===== config.mk =====
export PLATFORM = ihp-sg13g2
export DESIGN_NAME = timer_bus_sequencer
export DESIGN_NICKNAME = d
export VERILOG_FILES = /design/src/rtl/timer_bus_sequencer.sv
export SDC_FILE = /design/constraint.sdc
export NUM_CORES = 1
export LEC_CHECK = 0
export ABC_CLOCK_PERIOD_IN_PS = 1200
export BUFFER_PORTS_ARGS = -buffer_cell sg13g2_buf_2
export CAP_MARGIN = 20
export CORE_MARGIN = 24
export CORE_UTILIZATION = 40
export CTS_BUF_LIST = sg13g2_buf_2 sg13g2_buf_4 sg13g2_buf_8
export DETAILED_ROUTE_END_ITERATION = 12
export SETUP_SLACK_MARGIN = 0.3
export SLEW_MARGIN = 5
export SYNTH_ARGS = -nofsm -noshare
export SYNTH_HDL_FRONTEND = slang
export SYNTH_SLANG_ARGS = --single-unit
export TNS_END_PERCENT = 20

===== constraint.sdc =====
create_clock -name clk -period 1.2 [get_ports clk]
set_input_delay 0.06 -clock clk [delete_from_list [all_inputs] [get_ports clk]]
set_output_delay 0.06 -clock clk [all_outputs]
set_load 0.01 [all_outputs]

===== src/rtl/timer_bus_sequencer.sv =====
// Host-side read/write sequencer for a three-counter 8254-style timer.
// Decodes bus transactions into control-word loads, CR byte strobes and read data.
module timer_bus_sequencer #(
    parameter int          N_CNT      = 3,
    parameter logic [7:0]  IDLE_RDATA = 8'h00
) (
    input  logic                  clk,
    input  logic                  rst_n,
    input  logic                  bus_valid,
    input  logic                  bus_rw,
    input  logic [1:0]            bus_addr,
    input  logic [7:0]            bus_wdata,
    output logic [7:0]            bus_rdata,
    output logic                  bus_rvalid,
    output logic [5:0]            cw_data,
    output logic [N_CNT-1:0]      cw_load,
    output logic [7:0]            cr_wdata,
    output logic [N_CNT-1:0]      cr_write_low,
    output logic [N_CNT-1:0]      cr_write_high,
    input  logic [16*N_CNT-1:0]   count_live,
    input  logic [N_CNT-1:0]      cnt_out,
    input  logic [N_CNT-1:0]      null_count
);

    typedef enum logic {
        PTR_LOW  = 1'b0,
        PTR_HIGH = 1'b1
    } ptr_t;

    logic                reqValid_q;
    logic                reqRw_q;
    logic [1:0]          reqAddr_q;
    logic [7:0]          reqWdata_q;

    logic [5:0]          cfg_q      [N_CNT];
    logic [5:0]          cfg_d      [N_CNT];
    ptr_t                ptr_q      [N_CNT];
    ptr_t                ptr_d      [N_CNT];
    logic [15:0]         latchCnt_q [N_CNT];
    logic [15:0]         latchCnt_d [N_CNT];
    logic [7:0]          status_q   [N_CNT];
    logic [7:0]          status_d   [N_CNT];
    logic [N_CNT-1:0]    cntLatched_q, cntLatched_d;
    logic [N_CNT-1:0]    statLatched_q, statLatched_d;

    logic [7:0]          rdata_q, rdata_d;
    logic                rvalid_q, rvalid_d;
    logic [5:0]          cwData_q, cwData_d;
    logic [N_CNT-1:0]    cwLoad_q, cwLoad_d;
    logic [7:0]          crWdata_q, crWdata_d;
    logic [N_CNT-1:0]    crLow_q, crLow_d;
    logic [N_CNT-1:0]    crHigh_q, crHigh_d;

    logic [1:0]          sc;
    logic [15:0]         srcCnt;

    assign sc = reqWdata_q[7:6];

    // The request is registered first; all decoding acts on the registered copy,
    // which places every pulse and read byte one edge after the sampling edge.
    always_comb begin
        cfg_d         = cfg_q;
        ptr_d         = ptr_q;
        latchCnt_d    = latchCnt_q;
        status_d      = status_q;
        cntLatched_d  = cntLatched_q;
        statLatched_d = statLatched_q;
        rdata_d       = '0;
        rvalid_d      = 1'b0;
        cwData_d      = '0;
        cwLoad_d      = '0;
        crWdata_d     = '0;
        crLow_d       = '0;
        crHigh_d      = '0;
        srcCnt        = '0;

        if (reqValid_q && !reqRw_q && reqAddr_q == 2'd3) begin
            if (sc == 2'b11) begin
                // Read-back: COUNT_n and STATUS_n are active low; mask bit i+1 selects counter i.
                for (int i = 0; i < N_CNT; i++) begin
                    if (reqWdata_q[i+1]) begin
                        if (!reqWdata_q[5] && !cntLatched_q[i]) begin
                            latchCnt_d[i]   = count_live[16*i +: 16];
                            cntLatched_d[i] = 1'b1;
                        end
                        if (!reqWdata_q[4] && !statLatched_q[i]) begin
                            status_d[i]      = {cnt_out[i], null_count[i], cfg_q[i]};
                            statLatched_d[i] = 1'b1;
                        end
                    end
                end
            end else begin
                for (int i = 0; i < N_CNT; i++) begin
                    if (sc == 2'(i)) begin
                        if (reqWdata_q[5:4] == 2'b00) begin
                            if (!cntLatched_q[i]) begin
                                latchCnt_d[i]   = count_live[16*i +: 16];
                                cntLatched_d[i] = 1'b1;
                            end
                        end else begin
                            cfg_d[i]         = reqWdata_q[5:0];
                            cwData_d         = reqWdata_q[5:0];
                            cwLoad_d[i]      = 1'b1;
                            ptr_d[i]         = PTR_LOW;
                            cntLatched_d[i]  = 1'b0;
                            statLatched_d[i] = 1'b0;
                        end
                    end
                end
            end
        end else if (reqValid_q && !reqRw_q) begin
            crWdata_d = reqWdata_q;
            for (int i = 0; i < N_CNT; i++) begin
                if (reqAddr_q == 2'(i)) begin
                    case (cfg_q[i][5:4])
                        2'b01: crLow_d[i] = 1'b1;
                        2'b10: crHigh_d[i] = 1'b1;
                        2'b11: begin
                            if (ptr_q[i] == PTR_LOW) begin
                                crLow_d[i] = 1'b1;
                                ptr_d[i]   = PTR_HIGH;
                            end else begin
                                crHigh_d[i] = 1'b1;
                                ptr_d[i]    = PTR_LOW;
                            end
                        end
                        default: ;
                    endcase
                end
            end
        end else if (reqValid_q) begin
            rvalid_d = 1'b1;
            rdata_d  = IDLE_RDATA;
            // Read source priority: latched status, then latched count, then the live count.
            for (int i = 0; i < N_CNT; i++) begin
                if (reqAddr_q == 2'(i)) begin
                    srcCnt = cntLatched_q[i] ? latchCnt_q[i] : count_live[16*i +: 16];
                    if (statLatched_q[i]) begin
                        rdata_d          = status_q[i];
                        statLatched_d[i] = 1'b0;
                    end else begin
                        case (cfg_q[i][5:4])
                            2'b01: begin
                                rdata_d         = srcCnt[7:0];
                                cntLatched_d[i] = 1'b0;
                            end
                            2'b10: begin
                                rdata_d         = srcCnt[15:8];
                                cntLatched_d[i] = 1'b0;
                            end
                            2'b11: begin
                                if (ptr_q[i] == PTR_LOW) begin
                                    rdata_d  = srcCnt[7:0];
                                    ptr_d[i] = PTR_HIGH;
                                end else begin
                                    rdata_d         = srcCnt[15:8];
                                    ptr_d[i]        = PTR_LOW;
                                    cntLatched_d[i] = 1'b0;
                                end
                            end
                            default: rdata_d = IDLE_RDATA;
                        endcase
                    end
                end
            end
        end
    end

    // Reset discards the pending request, every latch and the programmed modes.
    always_ff @(posedge clk or negedge rst_n) begin
        if (!rst_n) begin
            reqValid_q    <= 1'b0;
            reqRw_q       <= 1'b0;
            reqAddr_q     <= '0;
            reqWdata_q    <= '0;
            for (int i = 0; i < N_CNT; i++) begin
                cfg_q[i]      <= '0;
                ptr_q[i]      <= PTR_LOW;
                latchCnt_q[i] <= '0;
                status_q[i]   <= '0;
            end
            cntLatched_q  <= '0;
            statLatched_q <= '0;
            rdata_q       <= '0;
            rvalid_q      <= 1'b0;
            cwData_q      <= '0;
            cwLoad_q      <= '0;
            crWdata_q     <= '0;
            crLow_q       <= '0;
            crHigh_q      <= '0;
        end else begin
            reqValid_q    <= bus_valid;
            reqRw_q       <= bus_rw;
            reqAddr_q     <= bus_addr;
            reqWdata_q    <= bus_wdata;
            for (int i = 0; i < N_CNT; i++) begin
                cfg_q[i]      <= cfg_d[i];
                ptr_q[i]      <= ptr_d[i];
                latchCnt_q[i] <= latchCnt_d[i];
                status_q[i]   <= status_d[i];
            end
            cntLatched_q  <= cntLatched_d;
            statLatched_q <= statLatched_d;
            rdata_q       <= rdata_d;
            rvalid_q      <= rvalid_d;
            cwData_q      <= cwData_d;
            cwLoad_q      <= cwLoad_d;
            crWdata_q     <= crWdata_d;
            crLow_q       <= crLow_d;
            crHigh_q      <= crHigh_d;
        end
    end

    assign bus_rdata     = rdata_q;
    assign bus_rvalid    = rvalid_q;
    assign cw_data       = cwData_q;
    assign cw_load       = cwLoad_q;
    assign cr_wdata      = crWdata_q;
    assign cr_write_low  = crLow_q;
    assign cr_write_high = crHigh_q;

endmodule


# Word level (Yosys, flattened, before mapping)
# Index checks and enable logic that the tools add are counted.
# totals
register_bits,143
input_bits,68
out_inout_bits,32
elab_cells,264
# op_classes
eq_ne,49
muxes,131
bitwise,2
n_reduce_logical,53
# op_table
op,count
$mux 16,15
$mux 8,14
$pmux 8 s3,3
$mux 1,63
$mux 3,18
$mux 48,1
$mux 6,8
$reduce_and 9->1,3
$reduce_and 4->1,6
$ne 3x3->1 const B,7
$reduce_and 7->1,3
$eq 2x2->1 const B,10
$ne 2x1->1 const B,9
$ne 3x1->1 const B,6
$ne 3x2->1 const B,6
$pmux 1 s2,9
$reduce_and 6->1,3
$reduce_bool 2->1,8
$reduce_and 5->1,3
$ne 2x2->1 const B,6
$reduce_bool 3->1,4
$eq 2x1->1 const B,5
$logic_not 1->1,9
$logic_and 1x1->1,8
other kinds (3),8

# Longest topological paths before layout
# Gate-level depths: netlist (run 1).
# depth
ltp_word,10
depth_mapped,9
mapped_depth_nobuf,5

# Least setup slack after synthesis (run 1)
# OpenSTA, ideal clock, no wires.
# synth_timing
path_type,flip-flop to flip-flop
startpoint,register reqAddr_q[1]
endpoint,register latchCnt_q[16] (netlist bit)
setup_time_ps,122
arrival_ps,1116
t_required_ps,1078
path_slack_ps,-38
stages_incl_launch_ff,9
path_buffers,4
period_less_slack_ps,1238
path_cell_list,dfrbpq_1 -> buf_8 -> and2_1 -> buf_8 -> nand2_2 -> nor4_1 -> buf_2 -> buf_8 -> mux2_1
# synth_between
elab_chain_len,3
# synth_rtl
element,line,text
start: declaration,32,logic [1:0] reqAddr_q;
start signal: assignment,194,reqAddr_q <= bus_addr;
$eq 2x2->1,77,if (reqValid_q && !reqRw_q && reqAddr_q == 2'd3) begin
$logic_and 1x1->1,77,
$reduce_and 5->1 (no line),--,
end signal: indexed assignment,199,latchCnt_q[i] <= latchCnt_d[i];
end: declaration,39,logic [15:0] latchCnt_q [N_CNT];
# Every way passes these cells.
# A chain may end at the register's enable or synchronous reset.

# Worst setup path after layout (run 1)
# layout_timing
startpoint,register reqWdata_q[5]
endpoint,register latchCnt_q[11] (netlist bit)
# layout_between
elab_chain_len,4
elab_cells_between_ends,6
cone_classes,eq/ne: 1; reduce/logical: 5
# layout_rtl
element,line,text
start: declaration,33,logic [7:0] reqWdata_q;
start signal: assignment,195,reqWdata_q <= bus_wdata;
$logic_not 1->1,82,if (!reqWdata_q[5] && !cntLatched_q[i]) begin
$logic_and 1x1->1,82,
$ne 2x1->1 (no line),--,
$reduce_and 5->1 (no line) (*),--,
# Every way passes the cells marked *; elsewhere a longest branch is shown, timed or not.

==> flow_summary.toml, run 1 <==
[floorplanning]
die_w_um = 226
dieHeight_um = 226
core_um2 = 30900
io_pins = 100
die_area_um2 = 50900
initial_core_util_pct = 40.9
num_rows = 46
well_tap_count = 0

[clocking]
clk_transition_reported_paths_ps = 30
insertion_delay_ps = 310
clock_path_buffers = 3
clock_sinks = 143
clock-root-buffer = "buf_8"
cts_inserted_buffers = 49
cts_tree = "done"
cts_htree_levels = 5

[status]
outcome = "finished with violations"
violations = "max-fanout violations, negative setup slack"

[routing]
remaining_drc_errors = 0
ant_nets = 0
viasPerCell = 6.11
first_pass_iters = 4
drtIter0Drc = 315
wl_mm = 29.5
vias = 5869
wl_per_cell_um = 30.7

[setup_path]
max_stage_delay_ps = 220
r2r_start = "reqWdata_q[5]"
crit_chain = "o21ai_1, and2_1, nand3b_1, nor3_2, buf_8, mux2_1"
crit_required_ps = 1380
cp.arrival_ps = 1390
crit_buf_inv = 1
crit_family = "simple AND/OR/NAND/NOR gates"
crit_slowest_cell = "nor3_2"
r2r-end = "latchCnt_q[11]"
r2r_slack_ps = -10
worst_r2r_path_depth = 6
path_max_fanout = 8
cp-start-kind = "register"
criticalPathCategory = "register to register"
end_kind = "register"

[sta]
grt_setup_unrepaired = "true"
worst_slack_ps = -10.6
skew_ps = 9.99
layout_min_cycle_time_ps = 1210
tightest_slew_ps = 259
finalMaxSlewViolations = 0
whs_ps = 229
finalSetupViolCount = 7
slew_headroom_pct = 89.7
finalSetupTns_ps = -33.1
period_share_pct = 101
drv_fanout = 1
fmax_ghz = 0.826
finalHoldViolCount = 0

[synthesis]
synth.most_common_cell = "dfrbpq_1"
synthDistinctLibCells = 30
yosys.area.top_type = "dfrbpq_1"
synth.area.top_cells = "dfrbpq_1 (55%), mux2_1 (19%), nand3_1 (4.5%)"
yosysWarnings = 1
ys.flop_type = "dfrbpq_1"
synthTopCellsByCount = "dfrbpq_1 (143), mux2_1 (131), nand3_1 (62), a21oi_1 (49), o21ai_1 (36)"
synth_nets = 698
synthesis.area_um2 = 12600
syn-instance-count = 630
syn_area_per_cell_um2 = 20.0
ys_seq_area_share_pct = 55.5
ys_seq_elements = 143
yosysTopAreaCellShare_pct = 55.5

[power_and_ir_drop]
peakVddDrop_mv = 8.23
combPwrFrac_pct = 11.3
intPower_mw = 10.8
p_leak_nw = 1000
power.share.sequential_pct = 54.1
clockPowerShare_pct = 34.7
p_sw_mw = 2.39
power.density_nw_per_um2 = 765
switching_share_pct = 18.1

[cells_and_area]
diodes = 0
final_cells = 961
nNetsFinal = 1016
fin_area_um2 = 17200
layout-drive-gt1-share_pct = 27.0
syn2layout_area_growth_pct = 36.5
fill_cells = 1602
final_core_util_pct = 55.8

[global_routing]
track_usage_pct = 7.63
grt_max_degree = 17
antenna_found_initial = 0
overflow = 0
grt_pass1_wl_mm = 44.6
grt_pass1_vias = 6248

[place]
dp_cells = 797
place.port_buffers = 99
routabilityCongestion = 0.532
dp_hpwl_mm = 22.2
dpl_cell_area_um2 = 14100

[hold_path]
hold_depth = 2
hold_start = "bus_rw"
hold_path.class = "primary input to register"
hold_end = "reqRw_q"

[flow_run]
maxCapViolCount = 0
[per-stage QoR]
step / setup WS [ps] / total power, mW
after floorplan: 46.6 / 7.84
after global placement: -102 / 8.31
after detailed placement: -133 / 8.35
after CTS: 22.3 / 13.1
after global routing: -87.5 / 13.6
final: -10.6 / 13.2
[final cells by class]
type,count,area (um2),share of cell area [%]
flip-flops and latches,143,7030,40.8
multi-input cells,401,4980,28.9
repair buffers,319,3810,22.1
inverters,34,187,1.08
clock inverters,15,81.6,0.474
clock buffers,49,1160,6.70
[placed cells by master, fill, tap and decap left out, types with 4 or more instances in the layout]
cell / n
nor3_1: 12
mux2_1: 131
nor2b_1: 4
dfrbpq_2: 14
nor2b_2: 4
nor2_1: 11
nand3_1: 62
and2_1: 17
nand2_2: 6
nand3b_1: 6
nand2_1: 16
o21ai_1: 36
inv_1: 48
buf_1: 83
nor3_2: 6
dfrbpq_1: 129
a22oi_1: 10
buf_8: 74
a21oi_1: 47
buf_2: 133
buf_4: 6
dlygate4sd3_1: 67
buf_16: 5
nand2b_1: 9
[worst reg2reg max path: cells and delay by family, from the launching register on]
kind | cells | stage delay [ps]
AND/OR/NAND/NOR | 3 | 470
flip-flops | 1 | 200
multiplexers | 1 | 160
buffers and inverters | 1 | 150
AO/OA/AOI/OAI | 1 | 100
[per-layer routing]
layer	vias up	wire, um	track usage [%]
Metal1	2977	-	-
Metal2	2724	15900	19.2
Metal3	168	12500	11.9
Metal4	0	1110	0.197
Metal5	-	0	0
[timing repair]
item                       CTS  global route
resized for setup           45            49
setup endpoints to repair  125           142
hold buffers                67             0
pin swaps                   14            36
setup buffers               25             8
cloned                       0             0
hold endpoints to repair    67             0
[how the worst max path moves through the flow]
| stage | start | endpoint | slack, ps | depth (start not counted) |
|---|---|---|---|---|
| after global placement | reqAddr_q[0] | ptr_q[0] | -100 | 6 |
| after global routing | reqWdata_q[5] | latchCnt_q[8] | -90 | 6 |
| after CTS | reqWdata_q[5] | latchCnt_q[8] | 20 | 6 |
| final | reqWdata_q[5] | latchCnt_q[11] | -10 | 6 |
| after floorplan | reqAddr_q[1] | latchCnt_q[16] | 50 | 8 |
| after detailed placement | reqAddr_q[0] | ptr_q[0] | -130 | 6 |
[cells by family after synthesis]
| family | after synthesis | share of synthesized area (%) |
|---|---|---|
| buffers and inverters | 86 | 5.82 |
| DFF | 143 | 55.5 |
| and+or+nand+nor | 170 | 12.4 |
| AOI/OAI and AO/OA | 99 | 7.38 |
| muxes | 131 | 18.8 |
| xor gates and xnor gates | 1 | 0.115 |
[registers in the layout (all words and copies together), names as in the netlist, 6 cells and up]
name        cells
status_q       24
cw_data         6
cfg_q          18
reqWdata_q      8
bus_rdata       8
latchCnt_q     48
cr_wdata        8
[power groups by stage]
stage	logic (mW)	clock network (mW)	registers [mW]
finish	1.48	4.57	7.13
floorplan	0.756	0	7.09
CTS	1.40	4.60	7.13
detailed placement	1.18	0	7.17
global placement	1.16	0	7.15
global route	1.61	4.84	7.16
Note: power is estimated with default switching activity, not from simulation.
==> run 2: changes to the inputs <==
--- a/config.mk
+++ b/config.mk
@@ -7,8 +7,7 @@
 export LEC_CHECK = 0
 export ABC_CLOCK_PERIOD_IN_PS = 1200
 export BUFFER_PORTS_ARGS = -buffer_cell sg13g2_buf_2
-export CAP_MARGIN = 20
-export CORE_MARGIN = 24
+export CAP_MARGIN = 10
 export CORE_UTILIZATION = 40
 export CTS_BUF_LIST = sg13g2_buf_2 sg13g2_buf_4 sg13g2_buf_8
 export DETAILED_ROUTE_END_ITERATION = 12
==> run 2 against run 1 <==
The run ends with max-fanout violations unresolved. Die area down 11%. Via count is 1.3% lower. Sequential power about the same. Hold slack worse by 100 ps. Combinational power fell by 6%. Utilization shrank 1.2 points. Total power decreased by 0.50%. Clock skew is 3.0 ps higher. Worst setup slack better by 15 ps. Flip-flop and latch count stayed put. Cell count down 2.5%.
==> flow_summary.toml, run 2 (synthesis results as in run 1) <==
[setup_path]
crit_required_ps = 1380
max_stage_delay_ps = 200
cp.depth = 8
criticalPathCategory = "register to register"
end_kind = "register"
worst_r2r_path_depth = 8
cp.arrival_ps = 1380
crit_slowest_cell = "dfrbpq_2"
crit_family = "simple AND/OR/NAND/NOR gates"
cp-start-kind = "register"
crit_chain = "nor2b_2, nand2_2, buf_2, nor3_2, buf_8, nand3_1, buf_2, mux2_1"
cpMostUsedCell = "buf_2"
path_max_fanout = 5
crit_buf_inv = 3

[routing]
remaining_drc_errors = 0
drtIter0Drc = 291
first_pass_iters = 4
wl_per_cell_um = 29.8
viasPerCell = 6.18
ant_nets = 0
vias = 5793
wl_mm = 27.9

[power_and_ir_drop]
p_leak_nw = 1020
peakVddDrop_mv = 8.18
power.density_nw_per_um2 = 779
total_power_mw = 13.1

[cells_and_area]
reg_top3 = "latchCnt_q: 48 flops, status_q: 24 flops, cfg_q: 18 flops"
diodes = 0
fill_cells = 1601
largest_reg_flops = 48
final_core_util_pct = 54.6
nNetsFinal = 992
max_flop_register = "latchCnt_q"
final_common_cell = "dfrbpq_1"
final_cells = 937
layout-drive-gt1-share_pct = 24.8
final_cell_mix = "dfrbpq_1 (134), mux2_1 (131), buf_2 (114), buf_1 (81), buf_8 (69)"
syn2layout_area_growth_pct = 33.3
multiInputGateArea_um2 = 4980
final-seq-area_um2 = 7020

[sta]
fmax_ghz = 0.837
finalMaxSlewViolations = 0
finalSetupViolCount = 0
grt_setup_unrepaired = "true"
finalSetupTns_ps = 0
drv_fanout = 1
skew_ps = 13.0
layout_min_cycle_time_ps = 1200
slew_headroom_pct = 89.1
whs_ps = 128
period_share_pct = 99.6
finalHoldViolCount = 0
tightest_slew_ps = 274

[clocking]
insertion_delay_ps = 310
clock_path_buffers = 3
cts_htree_levels = 5
cts_inserted_buffers = 49
clk_transition_reported_paths_ps = 30
clock-root-buffer = "buf_8"
clock_sinks = 143
cts_tree = "done"

[floorplanning]
io_pins = 100
die_area_um2 = 45200
well_tap_count = 0
die_w_um = 213
dieHeight_um = 213
num_rows = 46
core_um2 = 30800
initial_core_util_pct = 41.0

[status]
violations = "max-fanout violations"
outcome = "finished with violations"

[place]
place.port_buffers = 99
routabilityCongestion = 0.524
dp_cells = 793
dp_hpwl_mm = 20.8

[global_routing]
overflow = 0
grt_pass1_wl_mm = 42.7
antenna_found_initial = 0
grt_pass1_vias = 6181
track_usage_pct = 8.28
grt_max_degree = 17

[flow_run]
maxCapViolCount = 0

[hold_path]
hold_path.class = "primary input to asynchronous set/reset pin"
## run 2: per-layer routing
layer | routed length [um] | share of wire [%] | track usage, %
Metal3 | 12100 | 43 | 13.1
Metal5 | 0 | 0 | 0
Metal2 | 14800 | 53 | 20.8
Metal4 | 973 | 3.5 | 0
## run 2: worst paths after layout
kind | startpoint | endpoint | slack (ps)
max in group asynchronous | rst_n | reqWdata_q[5] | 710
min | rst_n | cntLatched_q[0] | 130
max | reqValid_q | status_q[3] | 5
min reg2reg | latchCnt_q[37] | latchCnt_q[37] | 320
max reg2reg | reqValid_q | status_q[3] | 5
min in group clk | bus_wdata[4] | reqWdata_q[4] | 220
## run 2: through the flow
step                setup WS [ps]  area [um2]
floorplan                    46.6       12700
global placement             29.8       14100
detailed placement          -18.4       14100
CTS                          31.2       16600
global route                -93.6       16800
finish                       4.63       16800
## run 2: power by group
part | switching (mW) | internal, mW
sequential | 0.170 | 6.95
clock | 1.58 | 3.02
combinational | 0.645 | 0.749
## run 2: repair_timing
action / 4_1_cts / 5_1_grt
endpoints found under the setup margin: 127 / 131
resized for setup: 18 / 44
hold buffers: 66 / 0
hold endpoints to repair: 66 / 0
setup buffers: 9 / 5
pin swaps: 5 / 30
## run 2: layout make-up
cell class | count | area share (%)
repair buffers | 295 | 20.2
inverters | 34 | 1.11
multi-input cells | 401 | 29.6
clock inverters | 15 | 0.485
flip-flops and latches | 143 | 41.7
clock buffers | 49 | 6.87
==> run 3: changes to the inputs <==
--- a/config.mk
+++ b/config.mk
@@ -5,11 +5,13 @@
 export SDC_FILE = /design/constraint.sdc
 export NUM_CORES = 1
 export LEC_CHECK = 0
+export ABC_AREA = 1
 export ABC_CLOCK_PERIOD_IN_PS = 1200
 export BUFFER_PORTS_ARGS = -buffer_cell sg13g2_buf_2
 export CAP_MARGIN = 10
 export CORE_UTILIZATION = 40
 export CTS_BUF_LIST = sg13g2_buf_2 sg13g2_buf_4 sg13g2_buf_8
+export CTS_CLUSTER_DIAMETER = 120
 export DETAILED_ROUTE_END_ITERATION = 12
 export SETUP_SLACK_MARGIN = 0.3
 export SLEW_MARGIN = 5
==> run 3 against run 2 <==
The run still ends with max-fanout violations unresolved. Total power increased by 11%. Critical path depth increased by 1. Maximum frequency increased by 0.83%. Synthesized cell count increased by 54%. Global-route usage increased by 0.051 points. Hold slack got worse by 100 ps. Non-clock buffer count increased by 11. Die area increased by 8.0%. Combinational power increased by 69%. Critical endpoint is now latchCnt_q[34]. Highest routed layer is now Metal5.
==> flow_summary.toml, run 3 <==
[synthesis]
yosysTopAreaCellShare_pct = 50.6
syn_area_per_cell_um2 = 14.2
synth_comb_area_leader = "simple AND/OR/NAND/NOR gates"
synthDistinctLibCells = 24
yosys.area.top_type = "dfrbpq_1"
synth_xor_area_share_pct = 0
ys_seq_elements = 143
muxShareOfSynthArea_pct = 0.131
ys_seq_area_share_pct = 50.6
ys.flop_type = "dfrbpq_1"
synthTopCellsByCount = "nand2_1 (303), dfrbpq_1 (143), a21oi_1 (103), o21ai_1 (79), inv_1 (76)"
yosysWarnings = 1
synthesis.area_um2 = 13800
syn-instance-count = 973
synth.most_common_cell = "nand2_1"
synth_compound_area_share_pct = 13.4
synth.area.top_cells = "dfrbpq_1 (51%), nand2_1 (16%), a21oi_1 (6.8%)"
synth_simple_gate_area_share_pct = 28.2
synth_nets = 1041

[status]
violations = "max-fanout violations"
outcome = "finished with violations"

[global_routing]
grt_max_degree = 17
antenna_found_initial = 0
grt_pass1_wl_mm = 47.1
grt_pass1_vias = 7324
track_usage_pct = 8.33
overflow = 0

[cells_and_area]
reg_top3 = "latchCnt_q: 48 flops, status_q: 24 flops, cfg_q: 18 flops"
final_cell_mix = "nand2_1 (265), dfrbpq_1 (127), buf_2 (123), buf_1 (105), a21oi_1 (88)"
final_cells = 1292
diodes = 0
largest_reg_flops = 48
final_core_util_pct = 54.4
syn2layout_area_growth_pct = 32.1
multiInputGateArea_um2 = 6070
fill_cells = 1920
layout-drive-gt1-share_pct = 28.3
max_flop_register = "latchCnt_q"
final-seq-area_um2 = 7030
nNetsFinal = 1347
final_common_cell = "nand2_1"

[setup_path]
criticalPathCategory = "register to register"
cp-start-kind = "register"
path_max_fanout = 8
end_kind = "register"
crit_family = "simple AND/OR/NAND/NOR gates"
crit_chain = "inv_2, nor2_2, nand3_1, buf_8, nor2_2, nand3_1, buf_4, buf_8, o21ai_1"
crit_slowest_cell = "dfrbpq_2"
crit_buf_inv = 4
cp.arrival_ps = 1350
max_stage_delay_ps = 190
crit_required_ps = 1360

[sta]
drv_fanout = 1
fmax_ghz = 0.843
finalHoldViolCount = 0
skew_ps = 8.06
finalSetupTns_ps = 0
grt_setup_unrepaired = "true"
finalMaxSlewViolations = 0
tightest_slew_ps = 267
finalSetupViolCount = 0
slew_headroom_pct = 89.4
layout_min_cycle_time_ps = 1190
period_share_pct = 98.8

[routing]
wl_per_cell_um = 24.3
drtIter0Drc = 383
viasPerCell = 5.58
wl_mm = 31.4
remaining_drc_errors = 0
vias = 7212
ant_nets = 0
first_pass_iters = 5

[floorplanning]
die_area_um2 = 48800
die_w_um = 221
num_rows = 48
core_um2 = 33600
initial_core_util_pct = 41.2
well_tap_count = 0
dieHeight_um = 221
io_pins = 100

[clocking]
clk_transition_reported_paths_ps = 30
clock_sinks = 143
insertion_delay_ps = 310
cts_tree = "done"
clock_path_buffers = 3
cts_inserted_buffers = 49
clock-root-buffer = "buf_8"
cts_htree_levels = 5

[flow_run]
maxCapViolCount = 0

[place]
routabilityCongestion = 0.510
dp_hpwl_mm = 23.3
place.port_buffers = 99
dp_cells = 1161

[power_and_ir_drop]
switching_share_pct = 21.8
clockPowerShare_pct = 31.9
peakVddDrop_mv = 27.0
p_sw_mw = 3.17
p_leak_nw = 1090
power.share.sequential_pct = 51.9
intPower_mw = 11.3
power.density_nw_per_um2 = 793
combPwrFrac_pct = 16.2

[hold_path]
hold_path.class = "primary input to register"
## run 3: cell count changes in the layout (fill, tap and decap cells not counted), moves of 39 or more
cell / delta
mux2_1: -130
nand2_1: +249
dlygate4sd3_1: -47
nor2_1: +44
nand2_2: +39
a21oi_1: +40
nor2b_1: +41
o21ai_1: +43
## run 3: final timing paths
kind | from | cells after the start | endpoint | slack, ps
worst min-delay path | count_live[32] | 4 | latchCnt_q[0] | 20
min in group asynchronous | rst_n | 2 | status_q[15] | 120
worst min register to register | status_q[21] | 2 | status_q[21] | 290
worst max-delay path | reqValid_q | 9 | latchCnt_q[34] | 10
max in group asynchronous | rst_n | 3 | reqWdata_q[0] | 680
worst max register to register | reqValid_q | 9 | latchCnt_q[34] | 10
## run 3: power by group through the flow
stage | combinational, mW | sequential (mW) | clock [mW]
after global routing | 2.61 | 7.58 | 4.89
after floorplan | 1.26 | 7.45 | 0
final | 2.35 | 7.53 | 4.62
after CTS | 1.98 | 7.48 | 4.65
after detailed placement | 1.91 | 7.53 | 0
after global placement | 1.88 | 7.52 | 0
## run 3: area by class of cell
type | count | share of cell area, %
inverters | 82 | 2.64
flip-flops and latches | 143 | 38.5
clock inverters | 15 | 0.447
repair buffers | 306 | 18.9
clock buffers | 49 | 6.32
multi-input cells | 697 | 33.2
## run 3: metrics by stage
step / area (um2) / setup WS, ps / hold WS (ps) / power, mW
after floorplan: 13900 / 175 / 92.1 / 8.71
after global routing: 18300 / -56.5 / 5.06 / 15.1
final: 18300 / 14.5 / 23.4 / 14.5
after CTS: 17200 / 69.0 / 1.47 / 14.1
after detailed placement: 15300 / 8.09 / 151 / 9.44
after global placement: 15300 / 32.3 / 152 / 9.40
## run 3: timing repair
action | CTS | global route
endpoints found under the hold margin | 18 | 1
setup buffers | 21 | 27
endpoints found under the setup margin | 115 | 128
pin swaps | 17 | 54
hold buffers | 18 | 1
gates resized for setup | 32 | 168
## run 3: worst reg2reg max path: stages, from the launching register on
cell,delay (ps)
dfrbpq_2,190
inv_2,30
nor2_2,60
nand3_1,120
buf_8,110
nor2_2,50
nand3_1,150
buf_4,140
buf_8,90
o21ai_1,100
## run 3: cell families (layout without fill, tap and decap cells)
kind of cell	after synthesis	after routing
AO/OA/AOI/OAI	196	196
buffers and inverters	133	452
flip-flops	143	143
multiplexers	1	1
AND/OR/NAND/NOR	500	500
## run 3: per-layer routing
metal	track usage (%)	vias to the layer above	wire [um]
Metal5	0	-	29
Metal4	0	2	722
Metal3	14.1	129	14300
Metal2	19.7	3229	16300
Metal1	-	3852	-
